--- config.mk ---
export PLATFORM = ihp-sg13g2
export DESIGN_NAME = eth_tx_desc_queue
export DESIGN_NICKNAME = d
export VERILOG_FILES = /design/src/rtl/eth_tx_desc_queue.sv
export SDC_FILE = /design/constraint.sdc
export NUM_CORES = 2
export LEC_CHECK = 0
export BUFFER_PORTS_ARGS = -buffer_cell sg13g2_buf_4
export CAP_MARGIN = 20
export CORE_MARGIN = 22
export CORE_UTILIZATION = 50
export CTS_CLUSTER_SIZE = 4
export DETAILED_ROUTE_END_ITERATION = 7
export PLACE_DENSITY = 0.69
export REMOVE_ABC_BUFFERS = 1
export SLEW_MARGIN = 5
export SYNTH_ARGS = -nofsm -noshare
export SYNTH_HDL_FRONTEND = slang
export SYNTH_SLANG_ARGS = --single-unit
export TNS_END_PERCENT = 30
--- constraint.sdc ---
create_clock -name ACLK -period 2.5 [get_ports ACLK]
set_clock_uncertainty 0.15 [all_clocks]
set_input_delay 0.625 -clock ACLK [delete_from_list [all_inputs] [get_ports ACLK]]
set_output_delay 0.625 -clock ACLK [all_outputs]
set_load 0.01 [all_outputs]
--- src/rtl/eth_tx_desc_queue.sv ---
// AXI single-beat write slave that steers descriptors into per-channel FIFOs and drains them round-robin.
// Optional ETH_TX_DROP_CNT_EN adds per-channel saturating counters of rejected writes (drop_cnt).
module eth_tx_desc_queue #(
  parameter int unsigned NUM_CH = 4,
  parameter int unsigned DEPTH  = 8,
  parameter int unsigned DATA_W = 64,
  parameter int unsigned ADDR_W = 32,
  parameter int unsigned CH_LSB = 8,
  localparam int unsigned CH_W  = (NUM_CH > 1) ? $clog2(NUM_CH) : 1
) (
  input  logic              ACLK,
  input  logic              ARESETn,
  input  logic              awvalid,
  output logic              awready,
  input  logic [ADDR_W-1:0] awaddr,
  input  logic              wvalid,
  output logic              wready,
  input  logic [DATA_W-1:0] wdata,
  output logic              bvalid,
  input  logic              bready,
  output logic [1:0]        bresp,
  output logic              desc_valid,
  input  logic              desc_ready,
  output logic [DATA_W-1:0] desc_data,
  output logic [CH_W-1:0]   desc_chan,
  output logic [NUM_CH-1:0] ch_full
`ifdef ETH_TX_DROP_CNT_EN
  ,
  output logic [NUM_CH*16-1:0] drop_cnt
`endif
);

  localparam int unsigned PTR_W  = $clog2(DEPTH);
  localparam int unsigned CNT_W  = $clog2(DEPTH + 1);
  localparam int unsigned HI_LSB = CH_LSB + CH_W;

  typedef enum logic [1:0] {
    S_IDLE   = 2'd0,
    S_COMMIT = 2'd1,
    S_RESP   = 2'd2
  } wr_state_e;

  wr_state_e         r_state, w_state_nxt;
  logic              r_aw_got, r_w_got, w_aw_got_nxt, w_w_got_nxt;
  logic              r_awready, r_wready, w_awready_nxt, w_wready_nxt;
  logic              r_bvalid, w_bvalid_nxt;
  logic [1:0]        r_bresp, w_bresp_nxt;
  logic [ADDR_W-1:0] r_awaddr_q;
  logic [DATA_W-1:0] r_wdata_q;
  logic              w_aw_hs, w_w_hs;

  logic [CH_W-1:0]   w_ch, w_ch_safe;
  logic              w_hi_zero, w_ch_ok, w_addr_ok, w_has_room, w_push;

  logic [DATA_W-1:0] r_mem    [NUM_CH][DEPTH];
  logic [PTR_W-1:0]  r_wr_ptr [NUM_CH];
  logic [PTR_W-1:0]  r_rd_ptr [NUM_CH];
  logic [CNT_W-1:0]  r_count  [NUM_CH];
  logic [CNT_W-1:0]  w_count_nxt [NUM_CH];
  logic [NUM_CH-1:0] w_push_vec, w_pop_vec;
  logic [NUM_CH-1:0] r_ch_full;

  logic [CH_W-1:0]   r_rr;
  logic [CH_W-1:0]   w_arb_idx, w_pick_ch;
  logic              w_pick_found, w_load, w_pop;
  logic [DATA_W-1:0] w_pop_data;
  logic              r_desc_valid;
  logic [DATA_W-1:0] r_desc_data;
  logic [CH_W-1:0]   r_desc_chan;

  assign w_aw_hs = awvalid & r_awready;
  assign w_w_hs  = wvalid & r_wready;

  // Channel decode of the captured address; full is judged on the start-of-cycle count
  assign w_ch       = r_awaddr_q[CH_LSB +: CH_W];
  assign w_hi_zero  = ((r_awaddr_q >> HI_LSB) == '0);
  assign w_ch_ok    = (32'(w_ch) < NUM_CH);
  assign w_addr_ok  = w_hi_zero & w_ch_ok;
  assign w_ch_safe  = w_ch_ok ? w_ch : '0;
  assign w_has_room = (r_count[w_ch_safe] < CNT_W'(DEPTH));
  assign w_push     = (r_state == S_COMMIT) & w_addr_ok & w_has_room;

  // Write FSM: state register and captured AW/W
  always_ff @(posedge ACLK or negedge ARESETn) begin
    if (!ARESETn) begin
      r_state    <= S_IDLE;
      r_aw_got   <= 1'b0;
      r_w_got    <= 1'b0;
      r_awready  <= 1'b0;
      r_wready   <= 1'b0;
      r_bvalid   <= 1'b0;
      r_bresp    <= 2'b00;
      r_awaddr_q <= '0;
      r_wdata_q  <= '0;
    end else begin
      r_state   <= w_state_nxt;
      r_aw_got  <= w_aw_got_nxt;
      r_w_got   <= w_w_got_nxt;
      r_awready <= w_awready_nxt;
      r_wready  <= w_wready_nxt;
      r_bvalid  <= w_bvalid_nxt;
      r_bresp   <= w_bresp_nxt;
      if (w_aw_hs) r_awaddr_q <= awaddr;
      if (w_w_hs)  r_wdata_q  <= wdata;
    end
  end

  // Write FSM: next state; ready flags are precomputed so they leave a register
  always_comb begin
    w_state_nxt  = r_state;
    w_aw_got_nxt = r_aw_got;
    w_w_got_nxt  = r_w_got;
    w_bvalid_nxt = r_bvalid;
    w_bresp_nxt  = r_bresp;
    unique case (r_state)
      S_IDLE: begin
        if (w_aw_hs) w_aw_got_nxt = 1'b1;
        if (w_w_hs)  w_w_got_nxt  = 1'b1;
        if (w_aw_got_nxt && w_w_got_nxt) w_state_nxt = S_COMMIT;
      end
      S_COMMIT: begin
        w_state_nxt  = S_RESP;
        w_aw_got_nxt = 1'b0;
        w_w_got_nxt  = 1'b0;
        w_bvalid_nxt = 1'b1;
        w_bresp_nxt  = w_push ? 2'b00 : 2'b10;
      end
      S_RESP: begin
        if (bready) begin
          w_state_nxt  = S_IDLE;
          w_bvalid_nxt = 1'b0;
        end
      end
      default: w_state_nxt = S_IDLE;
    endcase
    w_awready_nxt = (w_state_nxt == S_IDLE) && !w_aw_got_nxt;
    w_wready_nxt  = (w_state_nxt == S_IDLE) && !w_w_got_nxt;
  end

  // Round-robin pick: first non-empty channel at or after r_rr
  always_comb begin
    w_pick_found = 1'b0;
    w_pick_ch    = '0;
    w_arb_idx    = '0;
    for (int unsigned i = 0; i < NUM_CH; i++) begin
      w_arb_idx = CH_W'((32'(r_rr) + i) % NUM_CH);
      if (!w_pick_found && (r_count[w_arb_idx] != '0)) begin
        w_pick_found = 1'b1;
        w_pick_ch    = w_arb_idx;
      end
    end
  end

  assign w_load     = !r_desc_valid | desc_ready;
  assign w_pop      = w_load & w_pick_found;
  assign w_pop_data = r_mem[w_pick_ch][r_rd_ptr[w_pick_ch]];

  always_comb begin
    w_push_vec = '0;
    w_pop_vec  = '0;
    for (int unsigned c = 0; c < NUM_CH; c++) begin
      w_push_vec[c] = w_push && (w_ch_safe == CH_W'(c));
      w_pop_vec[c]  = w_pop && (w_pick_ch == CH_W'(c));
      unique case ({w_push_vec[c], w_pop_vec[c]})
        2'b10:   w_count_nxt[c] = r_count[c] + CNT_W'(1);
        2'b01:   w_count_nxt[c] = r_count[c] - CNT_W'(1);
        default: w_count_nxt[c] = r_count[c];
      endcase
    end
  end

  // FIFO bookkeeping; pointers wrap naturally because DEPTH is a power of two
  always_ff @(posedge ACLK or negedge ARESETn) begin
    if (!ARESETn) begin
      for (int unsigned c = 0; c < NUM_CH; c++) begin
        r_wr_ptr[c] <= '0;
        r_rd_ptr[c] <= '0;
        r_count[c]  <= '0;
      end
      r_ch_full <= '0;
    end else begin
      for (int unsigned c = 0; c < NUM_CH; c++) begin
        r_count[c]   <= w_count_nxt[c];
        r_ch_full[c] <= (w_count_nxt[c] == CNT_W'(DEPTH));
        if (w_push_vec[c]) r_wr_ptr[c] <= r_wr_ptr[c] + PTR_W'(1);
        if (w_pop_vec[c])  r_rd_ptr[c] <= r_rd_ptr[c] + PTR_W'(1);
      end
    end
  end

  always_ff @(posedge ACLK) begin
    if (w_push) r_mem[w_ch_safe][r_wr_ptr[w_ch_safe]] <= r_wdata_q;
  end

  // Single-slot output stage; holds while desc_valid && !desc_ready
  always_ff @(posedge ACLK or negedge ARESETn) begin
    if (!ARESETn) begin
      r_desc_valid <= 1'b0;
      r_desc_data  <= '0;
      r_desc_chan  <= '0;
      r_rr         <= '0;
    end else if (w_load) begin
      r_desc_valid <= w_pick_found;
      if (w_pick_found) begin
        r_desc_data <= w_pop_data;
        r_desc_chan <= w_pick_ch;
        r_rr        <= (w_pick_ch == CH_W'(NUM_CH - 1)) ? '0 : CH_W'(w_pick_ch + CH_W'(1));
      end
    end
  end

`ifdef ETH_TX_DROP_CNT_EN
  logic [15:0] r_drop [NUM_CH];

  // Rejections caused by a full FIFO on a valid channel only
  always_ff @(posedge ACLK or negedge ARESETn) begin
    if (!ARESETn) begin
      for (int unsigned c = 0; c < NUM_CH; c++) r_drop[c] <= '0;
    end else if ((r_state == S_COMMIT) && w_addr_ok && !w_has_room &&
                 (r_drop[w_ch_safe] != 16'hFFFF)) begin
      r_drop[w_ch_safe] <= r_drop[w_ch_safe] + 16'd1;
    end
  end

  always_comb begin
    drop_cnt = '0;
    for (int unsigned c = 0; c < NUM_CH; c++) drop_cnt[c*16 +: 16] = r_drop[c];
  end
`endif

  assign awready    = r_awready;
  assign wready     = r_wready;
  assign bvalid     = r_bvalid;
  assign bresp      = r_bresp;
  assign desc_valid = r_desc_valid;
  assign desc_data  = r_desc_data;
  assign desc_chan  = r_desc_chan;
  assign ch_full    = r_ch_full;

endmodule
==> run_results.csv <==
group,metric,value,unit
status,status,"finished with violations",
status,violations,"max-fanout violations",
route,viasPerCell,6.09,
finish,final_common_cell,"mux2_1",
floorplanning,dieArea,436000,um^2
cts,cts_made_buffers,710,
cts,clock_latency,490,ps
worst_hold_path,hold_path_class,"reg -> reg",
placement,place_ws,-85.0,ps
placement,numPortBuffers,168,
setup_path,cp_max_fo,8,
cts,cts_tree,"done",
floorplanning,well_tap_count,0,
global_routing,grt_pass1_vias,65900,
timing,finalWorstSetupSlack,56.8,ps
pwr,leakagePower,10600,nW
cts,clkTransAtPathRegs,20,ps
route,dr_wl_metal4,3610,um
pwr,power_frac_comb,0.290,
finish,drive_gt1_frac,0.161,
setup_path,critPathLaunchType,"register",
timing,tightest_slew,499,ps
floorplanning,num_rows,162,
floorplanning,die_x,661,um
synth,synth_top_flop_cell,"dfrbpq_1",
pwr,vdd_drop_max,29.4,mV
route,via_count,59200,
finish,fin_nets,9740,
setup_path,path_cells,"nor4_2, buf_1, nor2_1, o21ai_1, buf_2, and2_2, buf_2, buf_8, buf_8, buf_4, mux4_1, mux2_1, mux4_1, mux2_1",
global_routing,grt_max_degree,17,
route,drt_iter0_markers,2407,
cts,cts_hold_buf,0,
timing,rsz0062_at_grt,"yes",
pwr,clkPwrFrac,0.386,
cts,h-tree-depth,7,
route,drt_pass1_iterations,5,
setup_path,worstPathArrival,2650,ps
synth,netlist_area,190000,um^2
finish,area_delta_synth_final,29.7,%
route,drt-total-wl,383000,um
synth,syn_avg_cell_area,30.2,um^2
cts,max-clock-path-buffers,4,
finish,fill_cells,15500,
flow_run,cap_violations,0,
setup_path,critical_path_class,"reg -> reg",
synth,ys_ff_latch,2257,
pwr,sw_frac_of_total,0.211,
synth,ys_seq_area_frac,0.582,
pwr,seqPwrFrac,0.324,
route,wire_per_inst,39.4,um
timing,timing.final.crit_share,0.977,
floorplanning,die_y,661,um
timing,min_period,2440,ps
setup_path,max_stage_delay,250,ps
cts,cts_root_buf,"buf_16",
global_routing,grt_pass1_wl,556000,um
route,remaining_drc_errors,0,
setup_path,critPathRequiredTime,2710,ps
placement,place_congestion,0.482,
pwr,p_int,125,mW
floorplanning,start_util,0.504,
synth,yosysWarnings,1,
finish,multi_input_area,69300,um^2
timing,maxSlewHeadroom,0.801,
global_routing,antenna_found_initial,2,
timing,maxSlewViolCount,0,
finish,seq_area,111000,um^2
pwr,powerDensity,644,nW/um^2
synth,synthDistinctLibCells,35,
route,wl_metal3,180000,um
pwr,finalPower,159,mW
pwr,p_sw,33.5,mW
timing,fmax,0.409,GHz
route,wl_metal2,200000,um
timing,drv_fanout,2,
cts,clock_sinks,2257,
finish,final_cell_mix,"mux2_1 (2,450), dfrbpq_1 (2,254), tiehi (2,048), buf_16 (818), mux4_1 (584)",
floorplanning,core,377000,um^2
global_routing,grt_use_total,0.111,
timing,setup_viol,0,
placement,dp.final_hpwl,276000,um
timing,finalHoldViolCount,0,
floorplanning,io_pins,178,
synth,syn-instance-count,6298,
setup_path,endpoint_kind,"register",
setup_path,slowest_stage,"mux4_1",
route,drtAntennaViolNets,0,
global_routing,overflow,0,
[power groups by stage]
stage | clock network, mW | logic (mW) | registers, mW
floorplan | 0 | 19.6 | 52.6
global placement | 0 | 43.0 | 51.6
detailed placement | 0 | 43.2 | 51.7
CTS | 61.3 | 43.6 | 51.4
global route | 62.9 | 47.8 | 51.5
finish | 61.2 | 46.1 | 51.3
[cell families after synthesis]
group	count (synthesis)	synth area share
flip-flops	2257	0.582
XOR/XNOR	37	0.00283
multiplexers	3038	0.351
other	2	0.0000764
AND/OR/NAND/NOR	168	0.00817
buffers and inverters	759	0.0540
AO/OA/AOI/OAI	37	0.00195
[per-stage QoR]
stage | instance area (um^2) | hold WS, ps | instances | TNS (ps) | util
4_1_cts | 245000 | 1.30 | 9682 | 0 | 0.649
3_5_place_dp | 209000 | 117 | 8892 | -2190 | 0.554
6_report | 246000 | 121 | 9725 | 0 | 0.653
2_1_floorplan | 195000 | 105 | 7605 | -3350590 | -
5_1_grt | 246000 | 7.48 | 9720 | -1210 | 0.653
3_3_place_gp | 209000 | 119 | 8892 | -2850 | 0.554
[what timing repair did]
| item | 4_1_cts | 5_1_grt |
|---|---|---|
| setup endpoints to repair | 158 | 529 |
| setup buffers | 3 | 31 |
| resized for setup | 20 | 151 |
| pin swaps | 3 | 9 |
[flip-flops by register name, indices dropped and copies added, names as in the netlist]
| register | flops |
|---|---|
| ch_full | 4 |
| bvalid | 1 |
| r_rd_ptr | 12 |
| desc_chan | 2 |
| r_w_got | 1 |
| r_wr_ptr | 12 |
| awready | 1 |
| bresp | 1 |
| r_state | 2 |
| r_count | 16 |
| wready | 1 |
| r_wdata_q | 64 |
| r_mem | 2048 |
| r_awaddr_q | 24 |
| desc_valid | 1 |
| r_rr | 2 |
| desc_data | 64 |
| r_aw_got | 1 |
[synthesized netlist by cell type, drive strengths merged (11+ instances only)]
master     n  area (um^2)
nand3     20          181
a21oi     18          174
xor2      11          160
xnor2     26          377
dfrbpq  2257       111000
mux4     584        22300
mux2    2454        44500
buf      740        10200
nor4      18          240
o21ai     13          118
nand2     51          403
inv       19          103
nor2b     13          118
and2      13          118
nor2      25          185
[path summary, 6_finish.rpt]
path | to | start | slack, ps | depth (start not counted)
max | desc_data[6] | r_count[12] | 60 | 14
min | r_rd_ptr[5] | r_rd_ptr[5] | 120 | 1
max reg2reg | desc_data[6] | r_count[12] | 60 | 14
min reg2reg | r_rd_ptr[5] | r_rd_ptr[5] | 120 | 1
max in group asynchronous | r_awaddr_q[30] | ARESETn | 1200 | 4
min in group asynchronous | r_wdata_q[14] | ARESETn | 370 | 1
[metal layers]
metal,up-vias,global-route usage,share of wire
Metal4,4,0.000478,0.0094
Metal3,511,0.192,0.47
Metal1,30600,-,-
Metal5,-,0,0.000039
Metal2,28100,0.256,0.52
[critical path: cells and delay by family (launching register included)]
family                 cells  cell delay [ps]
buffers and inverters      6              740
AOI/OAI and AO/OA          1              100
DFF                        1              200
and+or+nand+nor            3              400
muxes                      4              740
[area by class of cell]
cell class              count  area share
tie cells                2049      0.0603
flip-flops and latches   2257       0.449
repair buffers           1321      0.0648
multi-input cells        3280       0.281
clock buffers             785       0.144
clock inverters             2   0.0000515
inverters                  19    0.000420
diodes                     12    0.000265
Note: power is estimated with default switching activity, not from simulation.
